$ cat config.mk
export PLATFORM = ihp-sg13g2
export DESIGN_NAME = scenario_scheduler
export DESIGN_NICKNAME = d
export VERILOG_FILES = /design/src/rtl/types_pkg.sv /design/src/rtl/sched_watchdog.sv /design/src/rtl/scenario_scheduler.sv
export SDC_FILE = /design/constraint.sdc
export NUM_CORES = 1
export LEC_CHECK = 0
export ABC_AREA = 1
export BUFFER_PORTS_ARGS = -buffer_cell sg13g2_buf_2
export CAP_MARGIN = 20
export CORE_ASPECT_RATIO = 1.2
export CORE_MARGIN = 24
export CORE_UTILIZATION = 49
export DETAILED_ROUTE_END_ITERATION = 12
export PLACE_DENSITY = 0.75
export RECOVER_POWER = 100
export SLEW_MARGIN = 20
export SYNTH_ARGS = -nofsm -noshare
export SYNTH_HDL_FRONTEND = slang
export SYNTH_HIERARCHICAL = 1
export SYNTH_SLANG_ARGS = --single-unit
$ cat constraint.sdc
create_clock -name clock -period 3.6 [get_ports clock]
set_clock_uncertainty 0.05 [all_clocks]
set_input_delay 0.54 -clock clock [delete_from_list [all_inputs] [get_ports clock]]
set_output_delay 0.54 -clock clock [all_outputs]
set_load 0.01 [all_outputs]
$ cat src/rtl/types_pkg.sv
// Shared types for the scenario scheduler.
// Holds the FSM state encoding, error codes and watchdog width.
package types_pkg;

    localparam int TIMEOUT_W = 32;

    typedef enum logic [2:0] {
        S_IDLE          = 3'd0,
        S_ARM           = 3'd1,
        S_START         = 3'd2,
        S_WAIT_TRIG     = 3'd3,
        S_WAIT_TRIG_END = 3'd4,
        S_CHECK         = 3'd5,
        S_DONE          = 3'd6,
        S_FAULT         = 3'd7
    } sched_state_t;

    typedef enum logic [1:0] {
        ERR_NONE         = 2'd0,
        ERR_DET_TIMEOUT  = 2'd1,
        ERR_TRIG_TIMEOUT = 2'd2,
        ERR_BAD_SEL      = 2'd3
    } sched_err_t;

endpackage

$ cat src/rtl/sched_watchdog.sv
// Cycle watchdog: counts enabled cycles since the last clear and flags
// the cycle on which the count would reach the limit (limit 0 disables).
module sched_watchdog
    import types_pkg::*;
(
    input  logic                 clk_i,
    input  logic                 rst_ni,
    input  logic                 clear_i,
    input  logic                 enable_i,
    input  logic [TIMEOUT_W-1:0] limit_i,
    output logic                 expired_o
);

    logic [TIMEOUT_W-1:0] count_q, count_d;

    always_comb begin
        count_d = count_q;
        if (clear_i) begin
            count_d = '0;
        end else if (enable_i) begin
            count_d = count_q + 1'b1;
        end
    end

    always_ff @(posedge clk_i) begin
        if (!rst_ni) begin
            count_q <= '0;
        end else begin
            count_q <= count_d;
        end
    end

    // Flagging at limit-1 makes the owning FSM leave exactly limit clocks after entry.
    assign expired_o = enable_i && (limit_i != '0) && (count_q == limit_i - 1'b1);

endmodule

$ cat src/rtl/scenario_scheduler.sv
// Top-level sequencer: starts the selected scenario FSM, forwards its trigger
// to the shared output line, counts frames and watches for stalls.
module scenario_scheduler
    import types_pkg::*;
#(
    parameter int NUM_SCEN = 4,
    parameter int SEL_W    = 3,
    parameter int FRAME_W  = 16
) (
    input  logic                 clock,
    input  logic                 reset_signal,
    input  logic                 cmd_run,
    input  logic                 cmd_abort,
    input  logic [SEL_W-1:0]     scen_sel,
    input  logic [FRAME_W-1:0]   frame_total,
    input  logic [TIMEOUT_W-1:0] timeout_cycles,
    input  logic                 detector_ready,
    input  logic [NUM_SCEN-1:0]  scen_trigger,
    output logic [NUM_SCEN-1:0]  scen_start,
    output logic                 trigger_out,
    output logic [FRAME_W-1:0]   frames_done,
    output logic                 busy,
    output logic                 done,
    output logic                 error,
    output logic [1:0]           err_code,
    output logic [7:0]           sched_state
);

    sched_state_t         state_q, state_d;
    sched_err_t           err_code_q, err_code_d;
    logic [SEL_W-1:0]     sel_q, sel_d;
    logic [FRAME_W-1:0]   total_q, total_d;
    logic [FRAME_W-1:0]   frames_q, frames_d;
    logic [TIMEOUT_W-1:0] limit_q, limit_d;
    logic                 error_q, error_d;
    logic                 trig_out_q, trig_out_d;

    logic [NUM_SCEN-1:0]  sel_onehot;
    logic                 trig_sel;
    logic                 busy_state;
    logic                 wd_clear, wd_enable, wd_expired;

    genvar gi;
    generate
        for (gi = 0; gi < NUM_SCEN; gi++) begin : g_sel
            assign sel_onehot[gi] = (sel_q == SEL_W'(gi));
        end
    endgenerate

    // Only the latched scenario's trigger is ever observed.
    assign trig_sel   = |(scen_trigger & sel_onehot);
    assign busy_state = (state_q != S_IDLE) && (state_q != S_FAULT);

    assign wd_enable = (state_q == S_ARM) || (state_q == S_WAIT_TRIG);
    assign wd_clear  = ((state_d == S_ARM)       && (state_q != S_ARM)) ||
                       ((state_d == S_WAIT_TRIG) && (state_q != S_WAIT_TRIG));

    sched_watchdog u_watchdog (
        .clk_i     (clock),
        .rst_ni    (reset_signal),
        .clear_i   (wd_clear),
        .enable_i  (wd_enable),
        .limit_i   (limit_q),
        .expired_o (wd_expired)
    );

    always_comb begin
        state_d    = state_q;
        sel_d      = sel_q;
        total_d    = total_q;
        limit_d    = limit_q;
        frames_d   = frames_q;
        error_d    = error_q;
        err_code_d = err_code_q;
        trig_out_d = 1'b0;

        unique case (state_q)
            S_IDLE: begin
                if (cmd_run && !cmd_abort) begin
                    sel_d      = scen_sel;
                    total_d    = frame_total;
                    limit_d    = timeout_cycles;
                    frames_d   = '0;
                    error_d    = 1'b0;
                    err_code_d = ERR_NONE;
                    if (32'(scen_sel) >= NUM_SCEN) begin
                        state_d    = S_FAULT;
                        error_d    = 1'b1;
                        err_code_d = ERR_BAD_SEL;
                    end else begin
                        state_d = S_ARM;
                    end
                end
            end
            S_ARM: begin
                if (wd_expired) begin
                    state_d    = S_FAULT;
                    error_d    = 1'b1;
                    err_code_d = ERR_DET_TIMEOUT;
                end else if (detector_ready) begin
                    state_d = S_START;
                end
            end
            S_START: state_d = S_WAIT_TRIG;
            S_WAIT_TRIG: begin
                // A trigger arriving on the expiry cycle loses to the timeout.
                if (wd_expired) begin
                    state_d    = S_FAULT;
                    error_d    = 1'b1;
                    err_code_d = ERR_TRIG_TIMEOUT;
                end else if (trig_sel) begin
                    state_d    = S_WAIT_TRIG_END;
                    trig_out_d = 1'b1;
                end
            end
            S_WAIT_TRIG_END: begin
                if (trig_sel) begin
                    trig_out_d = 1'b1;
                end else begin
                    frames_d = frames_q + 1'b1;
                    state_d  = S_CHECK;
                end
            end
            S_CHECK: begin
                if ((total_q != '0) && (frames_q == total_q)) begin
                    state_d = S_DONE;
                end else begin
                    state_d = S_ARM;
                end
            end
            S_DONE: state_d = S_IDLE;
            S_FAULT: begin
                if (cmd_abort || cmd_run) begin
                    state_d = S_IDLE;
                end
            end
            default: state_d = S_IDLE;
        endcase

        // Abort discards whatever the current state decided, keeping counters and status.
        if (cmd_abort && busy_state) begin
            state_d    = S_IDLE;
            trig_out_d = 1'b0;
            frames_d   = frames_q;
            error_d    = error_q;
            err_code_d = err_code_q;
        end
    end

    always_ff @(posedge clock) begin
        if (!reset_signal) begin
            state_q    <= S_IDLE;
            sel_q      <= '0;
            total_q    <= '0;
            limit_q    <= '0;
            frames_q   <= '0;
            error_q    <= 1'b0;
            err_code_q <= ERR_NONE;
            trig_out_q <= 1'b0;
        end else begin
            state_q    <= state_d;
            sel_q      <= sel_d;
            total_q    <= total_d;
            limit_q    <= limit_d;
            frames_q   <= frames_d;
            error_q    <= error_d;
            err_code_q <= err_code_d;
            trig_out_q <= trig_out_d;
        end
    end

    assign scen_start  = (state_q == S_START) ? sel_onehot : '0;
    assign trigger_out = trig_out_q;
    assign frames_done = frames_q;
    assign busy        = busy_state;
    assign done        = (state_q == S_DONE);
    assign error       = error_q;
    assign err_code    = err_code_q;
    assign sched_state = {5'd0, state_q};

endmodule

==> metrics.md, run 1 <==
| Metric | Value |
|---|---|
| Number of placement rows | `43` |
| First-pass iteration count of the detailed router | `4` |
| Distinct cells, synth | `33` |
| Wire length of the first global-routing pass | `33,970 um` |
| Worst reg2reg path depth | `30` |
| Net count, final | `1,126` |
| Share of the yosys chip area belonging to registers | `46.04%` |
| Overall Global Routing Usage | `7.319%` |
| Kind of cell adding the most delay to the critical path | `simple AND/OR/NAND/NOR gates` |
| Reg-to-reg setup timing slack | `0.29 ns` |
| Via density per instance | `5.319` |
| Destination of the worst hold path | `error` |
| # clock sinks | `106` |
| GP Congestion | `0.5021` |
| Upper clock frequency limit | `302.6 MHz` |
| Final worst setup slack | `0.2948 ns` |
| Die Wd | `186.5 um` |
| Power density normalized to cell area | `236.8 mW/mm2` |
| Worst R2R Start | `limit_q[1]` |
| CP Data Required Time | `3.71 ns` |
| DP Worst Slack | `0.1170 ns` |
| DRC violation total after the first TritonRoute iteration | `280` |
| Transition at the pin with the smallest max-transition slack | `0.3493 ns` |
| Total Negative Setup Slacks | `0 ns` |
| Number of buffers inserted during clock tree synthesis | `17` |
| Startpoint-to-endpoint class of the critical path | `flip-flop to flip-flop` |
| Area of the placeable core | `0.02247 mm2` |
| Clock transition time at the flip-flop clock pins of the worst setup and hold paths | `0.03 ns` |
| Wire length on Metal2 | `12,300 um` |
| Grt total ovfl | `0` |
| Min-Delay Startpoint | `error` |
| WL Metal3 | `8641 um` |
| HPWL after detailed placement | `17,640 um` |
| Top metal layer carrying routed signals | `Metal5` |
| Number of vias after detailed routing | `5,691` |
| Total power draw | `0.003253 W` |
| Buffer and inverter count on the worst path | `8` |
| Maximum fanout encountered on the critical timing path | `6` |
| Input/output buffers | `88` |
| Slowest-stage cell, CP | `sg13g2_dfrbpq_1` |
| Critical path data arrival time | `3.41 ns` |
| Root buffer cell | `sg13g2_buf_8` |
| Outcome | `finished, violations left` |
| Die outline area | `0.03995 mm2` |
| Antenna Cells | `0` |
| Top area cells in the synthesized netlist | `sg13g2_dfrbpq_1, sg13g2_nand2_1, sg13g2_inv_1` |
| Number of antenna violations at the first check in global routing | `0` |
| Cell area after synthesis | `0.01128 mm2` |
| Max-capacitance violation count | `0` |
| Tapcells | `0` |
| Capture point of the worst reg-to-reg path | `u_watchdog/count_q[14]` |
| Clock tree from TritonCTS | `built` |
| Max-fanout violation count | `1` |
| Period utilisation layout | `91.81%` |
| Insertion delay of the later-clocked pin in the worst-skew pair | `0.31 ns` |
| Max Buffers Root-to-Sink | `2` |
| Via count of the first global-routing pass | `5,630` |
| Die Y-Extent | `214.2 um` |
| Gate count of the mapped netlist | `828` |
| Failing checks | `max-fanout violations` |
| Share of Yosys cell area claimed by the top area cell type | `46.04%` |
| Final period demand of the worst path | `3.305 ns` |
| Avg WL per Cell | `20.13 um` |
| IO Count | `94` |
| Critical path's largest stage delay | `0.22 ns` |
| Number of hold violations in the final report | `0` |
| Yosys synthesis warning count | `4` |
| Post-detailed-route DRC marker count | `0` |
| Worst relative slew slack | `86.07%` |
| Area added between synthesis and finish | `21.78%` |
| Fraction of layout instances using a drive strength above 1 | `9.720%` |
| Number of nets with antenna violations after detailed routing | `0` |
| Launching element type of the critical path | `flip-flop` |
| Total setup violations reported at the end of the flow | `0` |
| Worst Setup End Kind | `flip-flop` |
| Number of flip-flops and latches in the synthesized netlist | `106` |
| Worst-case vdd ir drop | `0.006906 V` |
| Final Max Slew Viols | `0` |
| Pin count of the biggest net entering global routing | `17` |
| Static Leakage | `586.8 nW` |
| Most area-hungry cell type in the Yosys netlist | `sg13g2_dfrbpq_1` |
| Number of levels in the clock H-tree | `4` |
| Cells on Worst Hold Path | `2` |
| Hold-fix buffer count after cts | `0` |
| Initial core utilization | `50.20%` |
| Worst min-delay path category | `flip-flop to flip-flop` |
| Detailed-routed wire length on Metal4 | `584 um` |
| Wire length after detailed routing | `21,540 um` |
| Mean post-synth cell area | `13.62 um2` |
==> cell type report <==
cell class,instances,area [um2]
fill,1304,8733
multi-input combinational,561,5117
clock inverter,6,32.66
inverter,132,729.4
tie,111,805.6
timing repair buffer,137,1110
clock buffer,17,749.3
sequential,106,5193
==> synthesized netlist by cell type <==
cell type,count
sg13g2_o21ai_1,65
sg13g2_nand4_1,17
sg13g2_inv_2,2
sg13g2_xor2_1,9
sg13g2_nand2_2,4
sg13g2_nor2_1,95
sg13g2_nor2b_2,3
sg13g2_and2_1,2
sg13g2_xnor2_1,29
sg13g2_inv_4,1
sg13g2_buf_1,25
sg13g2_a221oi_1,2
sg13g2_or2_1,1
sg13g2_dfrbpq_1,106
sg13g2_nor4_2,2
sg13g2_nor2_2,7
sg13g2_a22oi_1,5
sg13g2_a21o_1,1
sg13g2_nor3_2,7
sg13g2_and3_1,1
sg13g2_tiehi,2
sg13g2_buf_4,1
sg13g2_tielo,1
sg13g2_nand2_1,102
sg13g2_nor4_1,12
sg13g2_nor2b_1,12
sg13g2_nor3_1,63
sg13g2_nand3_1,46
sg13g2_nand2b_1,8
sg13g2_a21oi_1,63
sg13g2_nand3b_1,4
sg13g2_inv_1,129
sg13g2_or2_2,1
==> through the flow <==
step	instances	cell area, um2	util [%]	hold slack, ns
4_1_cts	1056	13700	60.99	0.2601
2_1_floorplan	936	12060	-	0.2349
5_1_grt	1070	13740	61.14	0.2795
6_report	1070	13740	61.14	0.2581
3_3_place_gp	1033	12920	57.51	0.2483
3_5_place_dp	1033	12920	57.51	0.2504
==> kinds of logic (layout without fill, tap and decap cells) <==
kind of cell	Yosys count	count (layout)	share of synthesized area [%]
buf+inv	158	292	8.187
other cells	3	111	0.1930
simple gates	387	387	29.55
compound gates	136	136	11.15
flops	106	106	46.04
xor+xnor	38	38	4.890
==> state kept, by name (all words and copies together), names as in the netlist <==
name	flops
total_q	16
u_watchdog/count_q	32
error	1
limit_q	32
sel_q	3
err_code	2
state_q	3
trigger_out	1
frames_done	16
==> timing repair <==
action | CTS | global route
setup buffers | 0 | 14
gates resized for setup | 0 | 5
endpoints found under the setup margin | 0 | 29
==> worst min-delay path: cells and delay by family (launching register included) <==
kind | cells | cell delay [ns]
flops | 1 | 0.18
simple gates | 2 | 0.10
==> per-layer routing <==
metal,track usage (%),vias up
Metal4,0.05615,3
Metal5,0,-
Metal1,-,3157
Metal3,10.89,107
Metal2,19.23,2424
==> where the power goes <==
group / switching (W) / internal (W)
combinational: 0.000292 / 0.000196
sequential: 0.0000479 / 0.00170
clock: 0.000341 / 0.000670
total: 0.000682 / 0.00257
==> placed cells by master, fill, tap and decap left out, drive strengths merged <==
cell and count:
a21o 1, a21oi 63, a221oi 2, a22oi 5
and2 2, and3 1, buf 154, dfrbpq 106
inv 138, nand2 106, nand2b 8, nand3 46
nand3b 4, nand4 17, nor2 102, nor2b 15
nor3 70, nor4 14, o21ai 65, or2 2
tiehi 106, tielo 5, xnor2 29, xor2 9
==> how the worst max path moves through the flow <==
stage | cells past startpoint | end | slack, ns | from
after global routing | 28 | u_watchdog/count_q[7] | -0.02 | limit_q[1]
after floorplan | 27 | u_watchdog/count_q[5] | 0.51 | limit_q[1]
final | 30 | u_watchdog/count_q[14] | 0.29 | limit_q[1]
after CTS | 26 | u_watchdog/count_q[6] | 0.1 | limit_q[1]
after global placement | 30 | u_watchdog/count_q[14] | 0.30 | limit_q[1]
after detailed placement | 26 | u_watchdog/count_q[6] | 0.12 | limit_q[1]
No activity file was read; power rests on OpenSTA's default activity.
==> run 2: changes to the inputs <==
- CORE_UTILIZATION: 49 -> 45
- PLACE_DENSITY: 0.75 -> 0.7
==> metrics.md, run 2 (synthesis gave the netlist of run 1 again) <==
| Metric | Value |
|---|---|
| Outcome | `finished, violations left (unchanged)` |
| Failing checks | `max-fanout violations (unchanged)` |
| Slowest-stage cell, CP | `sg13g2_dfrbpq_1 (unchanged)` |
| Critical path's largest stage delay | `0.23 ns (was 0.22 ns)` |
| Share of total power consumed by net switching | `20.89% (was 20.95%)` |
| Via density per instance | `5.285 (was 5.319)` |
| Area added between synthesis and finish | `21.09% (was 21.78%)` |
| Internal power contribution | `0.002563 W (was 0.002571 W)` |
| # clock sinks | `106 (unchanged)` |
| Number of vias after detailed routing | `5,602 (was 5,691)` |
| Number of antenna violations at the first check in global routing | `0 (unchanged)` |
| Die Y-Extent | `221.4 um (was 214.2 um)` |
| Initial core utilization | `45.90% (was 50.20%)` |
| Clock tree from TritonCTS | `built (unchanged)` |
| Number of levels in the clock H-tree | `4 (unchanged)` |
| Transition at the pin with the smallest max-transition slack | `0.3938 ns (was 0.3493 ns)` |
| CP Data Required Time | `3.72 ns (was 3.71 ns)` |
| Grt total ovfl | `0 (unchanged)` |
| Wire length after detailed routing | `21,470 um (was 21,540 um)` |
| Combinational power share | `14.7% (was 15.0%)` |
| Via count of the first global-routing pass | `5,561 (was 5,630)` |
| Worst-case vdd ir drop | `0.005259 V (was 0.006906 V)` |
| Avg WL per Cell | `20.26 um (was 20.13 um)` |
| GP Congestion | `0.5035 (was 0.5021)` |
| Final worst setup slack | `0.3253 ns (was 0.2948 ns)` |
| IO Count | `94 (unchanged)` |
| Worst relative slew slack | `84.29% (was 86.07%)` |
| Sequential group share of total power | `54.1% (was 53.9%)` |
| Registers with the most flip-flops | `limit_q: 32 flops, u_watchdog/count_q: 32 flops (unchanged)` |
| Area of the placeable core | `0.02458 mm2 (was 0.02247 mm2)` |
| Kind of cell adding the most delay to the critical path | `simple AND/OR/NAND/NOR gates (unchanged)` |
| Tapcells | `0 (unchanged)` |
| Upper clock frequency limit | `305.4 MHz (was 302.6 MHz)` |
| Number of placement rows | `45 (was 43)` |
| Worst min-delay path category | `flip-flop to flip-flop (unchanged)` |
| Number of buffers inserted during clock tree synthesis | `17 (unchanged)` |
| Worst hold slack | `0.2612 ns (was 0.2581 ns)` |
| Max-capacitance violation count | `0 (unchanged)` |
| Count of fill cells added during filler insertion | `1,488 (was 1,304)` |
| DRC violation total after the first TritonRoute iteration | `268 (was 280)` |
| Buffer and inverter count on the worst path | `5 (was 8)` |
| Root buffer cell | `sg13g2_buf_8 (unchanged)` |
| Maximum fanout encountered on the critical timing path | `8 (was 6)` |
| Period utilisation layout | `90.96% (was 91.81%)` |
| Die Wd | `192.5 um (was 186.5 um)` |
| Net count, final | `1,116 (was 1,126)` |
| Most common cell after layout, fill and taps aside | `sg13g2_inv_1 (unchanged)` |
| Utilization of the core after routing | `55.58% (was 61.14%)` |
| Finished Layout Cells | `1,060 (was 1,070)` |
| Commonest cells after routing, fill and taps aside | `sg13g2_inv_1, sg13g2_dfrbpq_1, sg13g2_tiehi, sg13g2_nand2_1, sg13g2_nor2_1 (unchanged)` |
| Overall Global Routing Usage | `6.812% (was 7.319%)` |
| Clock share of power | `31.2% (was 31.1%)` |
| Hold-fix buffer count after cts | `0 (unchanged)` |
| Critical path data arrival time | `3.40 ns (was 3.41 ns)` |
| Final period demand of the worst path | `3.275 ns (was 3.305 ns)` |
| Die outline area | `0.04263 mm2 (was 0.03995 mm2)` |
| Wire length of the first global-routing pass | `33,730 um (was 33,970 um)` |
| Final Max Slew Viols | `0 (unchanged)` |
| Worst Setup End Kind | `flip-flop (unchanged)` |
| Launching element type of the critical path | `flip-flop (unchanged)` |
| Startpoint-to-endpoint class of the critical path | `flip-flop to flip-flop (unchanged)` |
| Static Leakage | `721.0 nW (was 586.8 nW)` |
| Number of nets with antenna violations after detailed routing | `0 (unchanged)` |
| Placed instance count | `1,030 (was 1,033)` |
| Total setup violations reported at the end of the flow | `0 (unchanged)` |
| Max Buffers Root-to-Sink | `2 (unchanged)` |
| Max-fanout violation count | `1 (unchanged)` |
| Input/output buffers | `88 (unchanged)` |
| HPWL after detailed placement | `17,780 um (was 17,640 um)` |
| Power density normalized to cell area | `237.3 mW/mm2 (was 236.8 mW/mm2)` |
| Fraction of layout instances using a drive strength above 1 | `9.623% (was 9.720%)` |
| DP Worst Slack | `0.1807 ns (was 0.1170 ns)` |
| Number of hold violations in the final report | `0 (unchanged)` |
| Insertion delay of the later-clocked pin in the worst-skew pair | `0.30 ns (was 0.31 ns)` |
| Post-detailed-route DRC marker count | `0 (unchanged)` |
| Antenna Cells | `0 (unchanged)` |
| First-pass iteration count of the detailed router | `4 (unchanged)` |
| Pin count of the biggest net entering global routing | `17 (unchanged)` |
| Clock transition time at the flip-flop clock pins of the worst setup and hold paths | `0.03 ns (about the same)` |
| Net load switching power | `0.0006770 W (was 0.0006816 W)` |
==> run 2: cell types whose count changed in the layout (fill, tap and decap cells not counted), sizes merged <==
cell	change
buf	-10
==> run 2: worst paths after layout <==
check	depth (start not counted)	startpoint	slack, ns	end
hold / removal	2	total_q[11]	0.26	total_q[11]
setup / recovery	28	limit_q[1]	0.33	u_watchdog/count_q[18]
hold reg to reg	2	total_q[11]	0.26	total_q[11]
setup reg to reg	28	limit_q[1]	0.33	u_watchdog/count_q[18]
==> run 2: per-stage QoR <==
step	power (W)	TNS [ns]	instance area, um2
after global placement	0.002233	0	12900
after floorplan	0.002105	0	12060
after CTS	0.003261	0	13680
final	0.003241	0	13660
after detailed placement	0.002242	0	12900
after global routing	0.003374	-0.1185	13660
==> run 2: timing repair <==
action / in CTS / in global routing
endpoints found under the setup margin: 0 / 29
setup buffers: 0 / 7
gates resized for setup: 0 / 5
==> run 2: layout make-up <==
type                       count  area (um2)  share of cell area (%)
multi-input combinational    561        5113                   37.43
clock inverter                 6       32.66                  0.2391
tie                          111       805.6                   5.898
timing repair buffer         127        1036                   7.585
sequential                   106        5193                   38.02
clock buffer                  17       749.3                   5.486
inverter                     132       729.4                   5.340
==> run 2: routing by layer <==
layer	global-route usage, %	wire, um	part of all wire [%]
Metal2	17.99	12400	58
Metal3	10.13	8678	40
Metal5	0	0	0
Metal4	0	390	1.8
==> run 2: power groups by stage <==
stage	registers [W]	logic, W	clock network [W]
after floorplan	0.00176	0.000347	0
after global placement	0.00177	0.000466	0
after detailed placement	0.00177	0.000472	0
after CTS	0.00176	0.000474	0.00103
after global routing	0.00176	0.000539	0.00107
final	0.00175	0.000476	0.00101
==> run 2: worst min-delay path, cell delays in order (launching register included) <==
cell,delay [ns]
sg13g2_dfrbpq_1,0.18
sg13g2_inv_1,0.04
sg13g2_a21oi_1,0.05
==> run 3: changes to the inputs <==
- PLACE_DENSITY: 0.7 -> 0.72
- clock period: 3.6 -> 2.87 ns (I/O delays scaled with it)
==> metrics.md, run 3 (synthesis gave the netlist of run 1 again) <==
| Metric | Value |
|---|---|
| Outcome | `finished, violations left (unchanged)` |
| Failing checks | `max-fanout violations, negative setup slack (was max-fanout violations)` |
| HPWL after detailed placement | `17,840 um (was 17,780 um)` |
| Via density per instance | `5.184 (was 5.285)` |
| # clock sinks | `106 (unchanged)` |
| Final Max Slew Viols | `0 (unchanged)` |
| Transition at the pin with the smallest max-transition slack | `0.3828 ns (was 0.3938 ns)` |
| Period utilisation layout | `103.4% (was 90.96%)` |
| Sequential group share of total power | `51.6% (was 54.1%)` |
| Net count, final | `1,166 (was 1,116)` |
| Area added between synthesis and finish | `28.78% (was 21.09%)` |
| Number of nets with antenna violations after detailed routing | `0 (unchanged)` |
| Initial core utilization | `45.90% (unchanged)` |
| First-pass iteration count of the detailed router | `4 (unchanged)` |
| Launching element type of the critical path | `flip-flop (unchanged)` |
| Commonest cells after routing, fill and taps aside | `sg13g2_inv_1, sg13g2_buf_1, sg13g2_tiehi, sg13g2_dfrbpq_1, sg13g2_nand2_1 (was sg13g2_inv_1, sg13g2_dfrbpq_1, sg13g2_tiehi, sg13g2_nand2_1, sg13g2_nor2_1)` |
| Number of levels in the clock H-tree | `4 (unchanged)` |
| Max Buffers Root-to-Sink | `2 (unchanged)` |
| Count of fill cells added during filler insertion | `1,407 (was 1,488)` |
| Clock transition time at the flip-flop clock pins of the worst setup and hold paths | `0.03 ns (about the same)` |
| Net load switching power | `0.0009198 W (was 0.0006770 W)` |
| Startpoint-to-endpoint class of the critical path | `flip-flop to flip-flop (unchanged)` |
| Pin count of the biggest net entering global routing | `17 (unchanged)` |
| Max-fanout violation count | `1 (unchanged)` |
| Worst relative slew slack | `84.73% (was 84.29%)` |
| Tapcells | `0 (unchanged)` |
| Worst R2R Start | `limit_q[0] (was limit_q[1])` |
| Max-capacitance violation count | `0 (unchanged)` |
| Worst-case vdd ir drop | `0.004024 V (was 0.005259 V)` |
| Number of cells on the critical path | `28 (unchanged)` |
| Multi-input gate area in the final layout | `0.005391 mm2 (was 0.005113 mm2)` |
| Reg-to-reg setup timing slack | `-0.1 ns (was 0.33 ns)` |
| Slowest-stage cell, CP | `sg13g2_nand4_1 (was sg13g2_dfrbpq_1)` |
| Capture point of the worst path | `u_watchdog/count_q[2] (was u_watchdog/count_q[18])` |
| Clock tree from TritonCTS | `built (unchanged)` |
| Area taken by flip-flops and latches | `0.005195 mm2 (was 0.005193 mm2)` |
| Avg WL per Cell | `20.05 um (was 20.26 um)` |
| Combinational power share | `17.0% (was 14.7%)` |
| Worst reg2reg path depth | `28 (unchanged)` |
| Most common cell after layout, fill and taps aside | `sg13g2_inv_1 (unchanged)` |
| Root buffer cell | `sg13g2_buf_8 (unchanged)` |
| Fraction of layout instances using a drive strength above 1 | `14.75% (was 9.623%)` |
| Area of the placeable core | `0.02458 mm2 (unchanged)` |
| Number of placement rows | `45 (unchanged)` |
| Kind of cell adding the most delay to the critical path | `simple AND/OR/NAND/NOR gates (unchanged)` |
| Wire length of the first global-routing pass | `35,120 um (was 33,730 um)` |
| IO Count | `94 (unchanged)` |
| Buffer and inverter count on the worst path | `5 (unchanged)` |
| Share of total power consumed by net switching | `21.66% (was 20.89%)` |
| Internal power contribution | `0.003326 W (was 0.002563 W)` |
| Number of hold violations in the final report | `0 (unchanged)` |
| DRC violation total after the first TritonRoute iteration | `289 (was 268)` |
| Worst Setup End Kind | `flip-flop (unchanged)` |
| Input/output buffers | `88 (unchanged)` |
| Final worst setup slack | `-0.09651 ns (was 0.3253 ns)` |
| Antenna Cells | `0 (unchanged)` |
| Die outline area | `0.04263 mm2 (unchanged)` |
| Die Wd | `192.5 um (unchanged)` |
| Total Negative Setup Slacks | `-2.453 ns (was 0 ns)` |
| Critical path's largest stage delay | `0.20 ns (was 0.23 ns)` |
| Clock share of power | `31.3% (was 31.2%)` |
| Beginning of the critical path | `limit_q[0] (was limit_q[1])` |
| Post-detailed-route DRC marker count | `0 (unchanged)` |
| Capture point of the worst reg-to-reg path | `u_watchdog/count_q[2] (was u_watchdog/count_q[18])` |
| Setup repair after global routing missed its margin | `true` |
| GP Congestion | `0.5064 (was 0.5035)` |
| Number of vias after detailed routing | `5,801 (was 5,602)` |
| Power density normalized to cell area | `292.4 mW/mm2 (was 237.3 mW/mm2)` |
| Upper clock frequency limit | `337.1 MHz (was 305.4 MHz)` |
| Overall Global Routing Usage | `7.115% (was 6.812%)` |
| Critical path data arrival time | `3.08 ns (was 3.40 ns)` |
| Number of antenna violations at the first check in global routing | `0 (unchanged)` |
| Via count of the first global-routing pass | `5,777 (was 5,561)` |
| Maximum fanout encountered on the critical timing path | `6 (was 8)` |
| Total setup violations reported at the end of the flow | `35 (was 0)` |
| Insertion delay of the later-clocked pin in the worst-skew pair | `0.30 ns (about the same)` |
| Final period demand of the worst path | `2.967 ns (was 3.275 ns)` |
| Registers with the most flip-flops | `limit_q: 32 flops, u_watchdog/count_q: 32 flops (unchanged)` |
| Static Leakage | `688.3 nW (was 721.0 nW)` |
| Worst min-delay path category | `primary input to flip-flop (was flip-flop to flip-flop)` |
| Die Y-Extent | `221.4 um (unchanged)` |
| Grt total ovfl | `0 (unchanged)` |
| Number of buffers inserted during clock tree synthesis | `17 (unchanged)` |
| Utilization of the core after routing | `59.11% (was 55.58%)` |
| CP Data Required Time | `2.98 ns (was 3.72 ns)` |
| Wire length after detailed routing | `22,440 um (was 21,470 um)` |
==> run 3: cell count changes in the layout (fill, tap and decap cells not counted), sizes merged <==
| cell | delta |
|---|---|
| buf | +59 |
==> run 3: power by group through the flow <==
| stage | logic, W | registers [W] | clock network [W] |
|---|---|---|---|
| global placement | 0.000645 | 0.00221 | 0 |
| global route | 0.000808 | 0.00220 | 0.00141 |
| floorplan | 0.000458 | 0.00221 | 0 |
| CTS | 0.000696 | 0.00219 | 0.00136 |
| detailed placement | 0.000652 | 0.00221 | 0 |
| finish | 0.000723 | 0.00219 | 0.00133 |
==> run 3: through the flow <==
step | cells | total power [W] | hold slack (ns) | setup slack [ns] | instance area [um2]
finish | 1119 | 0.004247 | 0.2408 | -0.09651 | 14530
detailed placement | 1075 | 0.002864 | 0.2488 | -0.1187 | 13280
CTS | 1113 | 0.004247 | 0.2201 | -0.01043 | 14330
floorplan | 936 | 0.002663 | 0.2349 | -0.09489 | 12130
global placement | 1075 | 0.002855 | 0.2441 | -0.06348 | 13280
global route | 1119 | 0.004421 | 0.2122 | -0.3441 | 14530
==> run 3: layout make-up <==
cell class | count | area share, %
clock buffer | 26 | 5.608
clock inverter | 6 | 0.2248
multi-input combinational | 561 | 37.11
timing repair buffer | 177 | 10.70
tie | 111 | 5.546
inverter | 132 | 5.046
sequential | 106 | 35.76
==> run 3: worst min path at each step <==
| stage | start | to | slack, ns | cells past startpoint |
|---|---|---|---|---|
| 2_1_floorplan | u_watchdog/count_q[26] | u_watchdog/count_q[26] | 0.23 | 2 |
| 3_3_place_gp | u_watchdog/count_q[26] | u_watchdog/count_q[26] | 0.24 | 2 |
| 3_5_place_dp | u_watchdog/count_q[26] | u_watchdog/count_q[26] | 0.25 | 2 |
| 4_1_cts | timeout_cycles[27] | limit_q[27] | 0.22 | 3 |
| 5_1_grt | timeout_cycles[30] | limit_q[30] | 0.21 | 3 |
| 6_report | timeout_cycles[27] | limit_q[27] | 0.24 | 3 |
==> run 3: tightest hold or removal path, cell delays in order <==
cell	delay [ns]
sg13g2_buf_2	0.06
sg13g2_inv_1	0.03
sg13g2_a21oi_1	0.04
==> run 3: per-layer routing <==
layer / vias to the layer above / routed length [um] / track usage, %
Metal4: 2 / 764 / 0.2099
Metal2: 2453 / 13010 / 19.04
Metal1: 3248 / - / -
Metal5: - / 4 / 0
Metal3: 98 / 8665 / 10.22
==> run 3: timing repair <==
action / in CTS / in global routing
pin swaps: 20 / 30
endpoints found under the setup margin: 35 / 38
setup buffers: 7 / 7
hold buffers: 0 / 0
gates resized for setup: 24 / 26
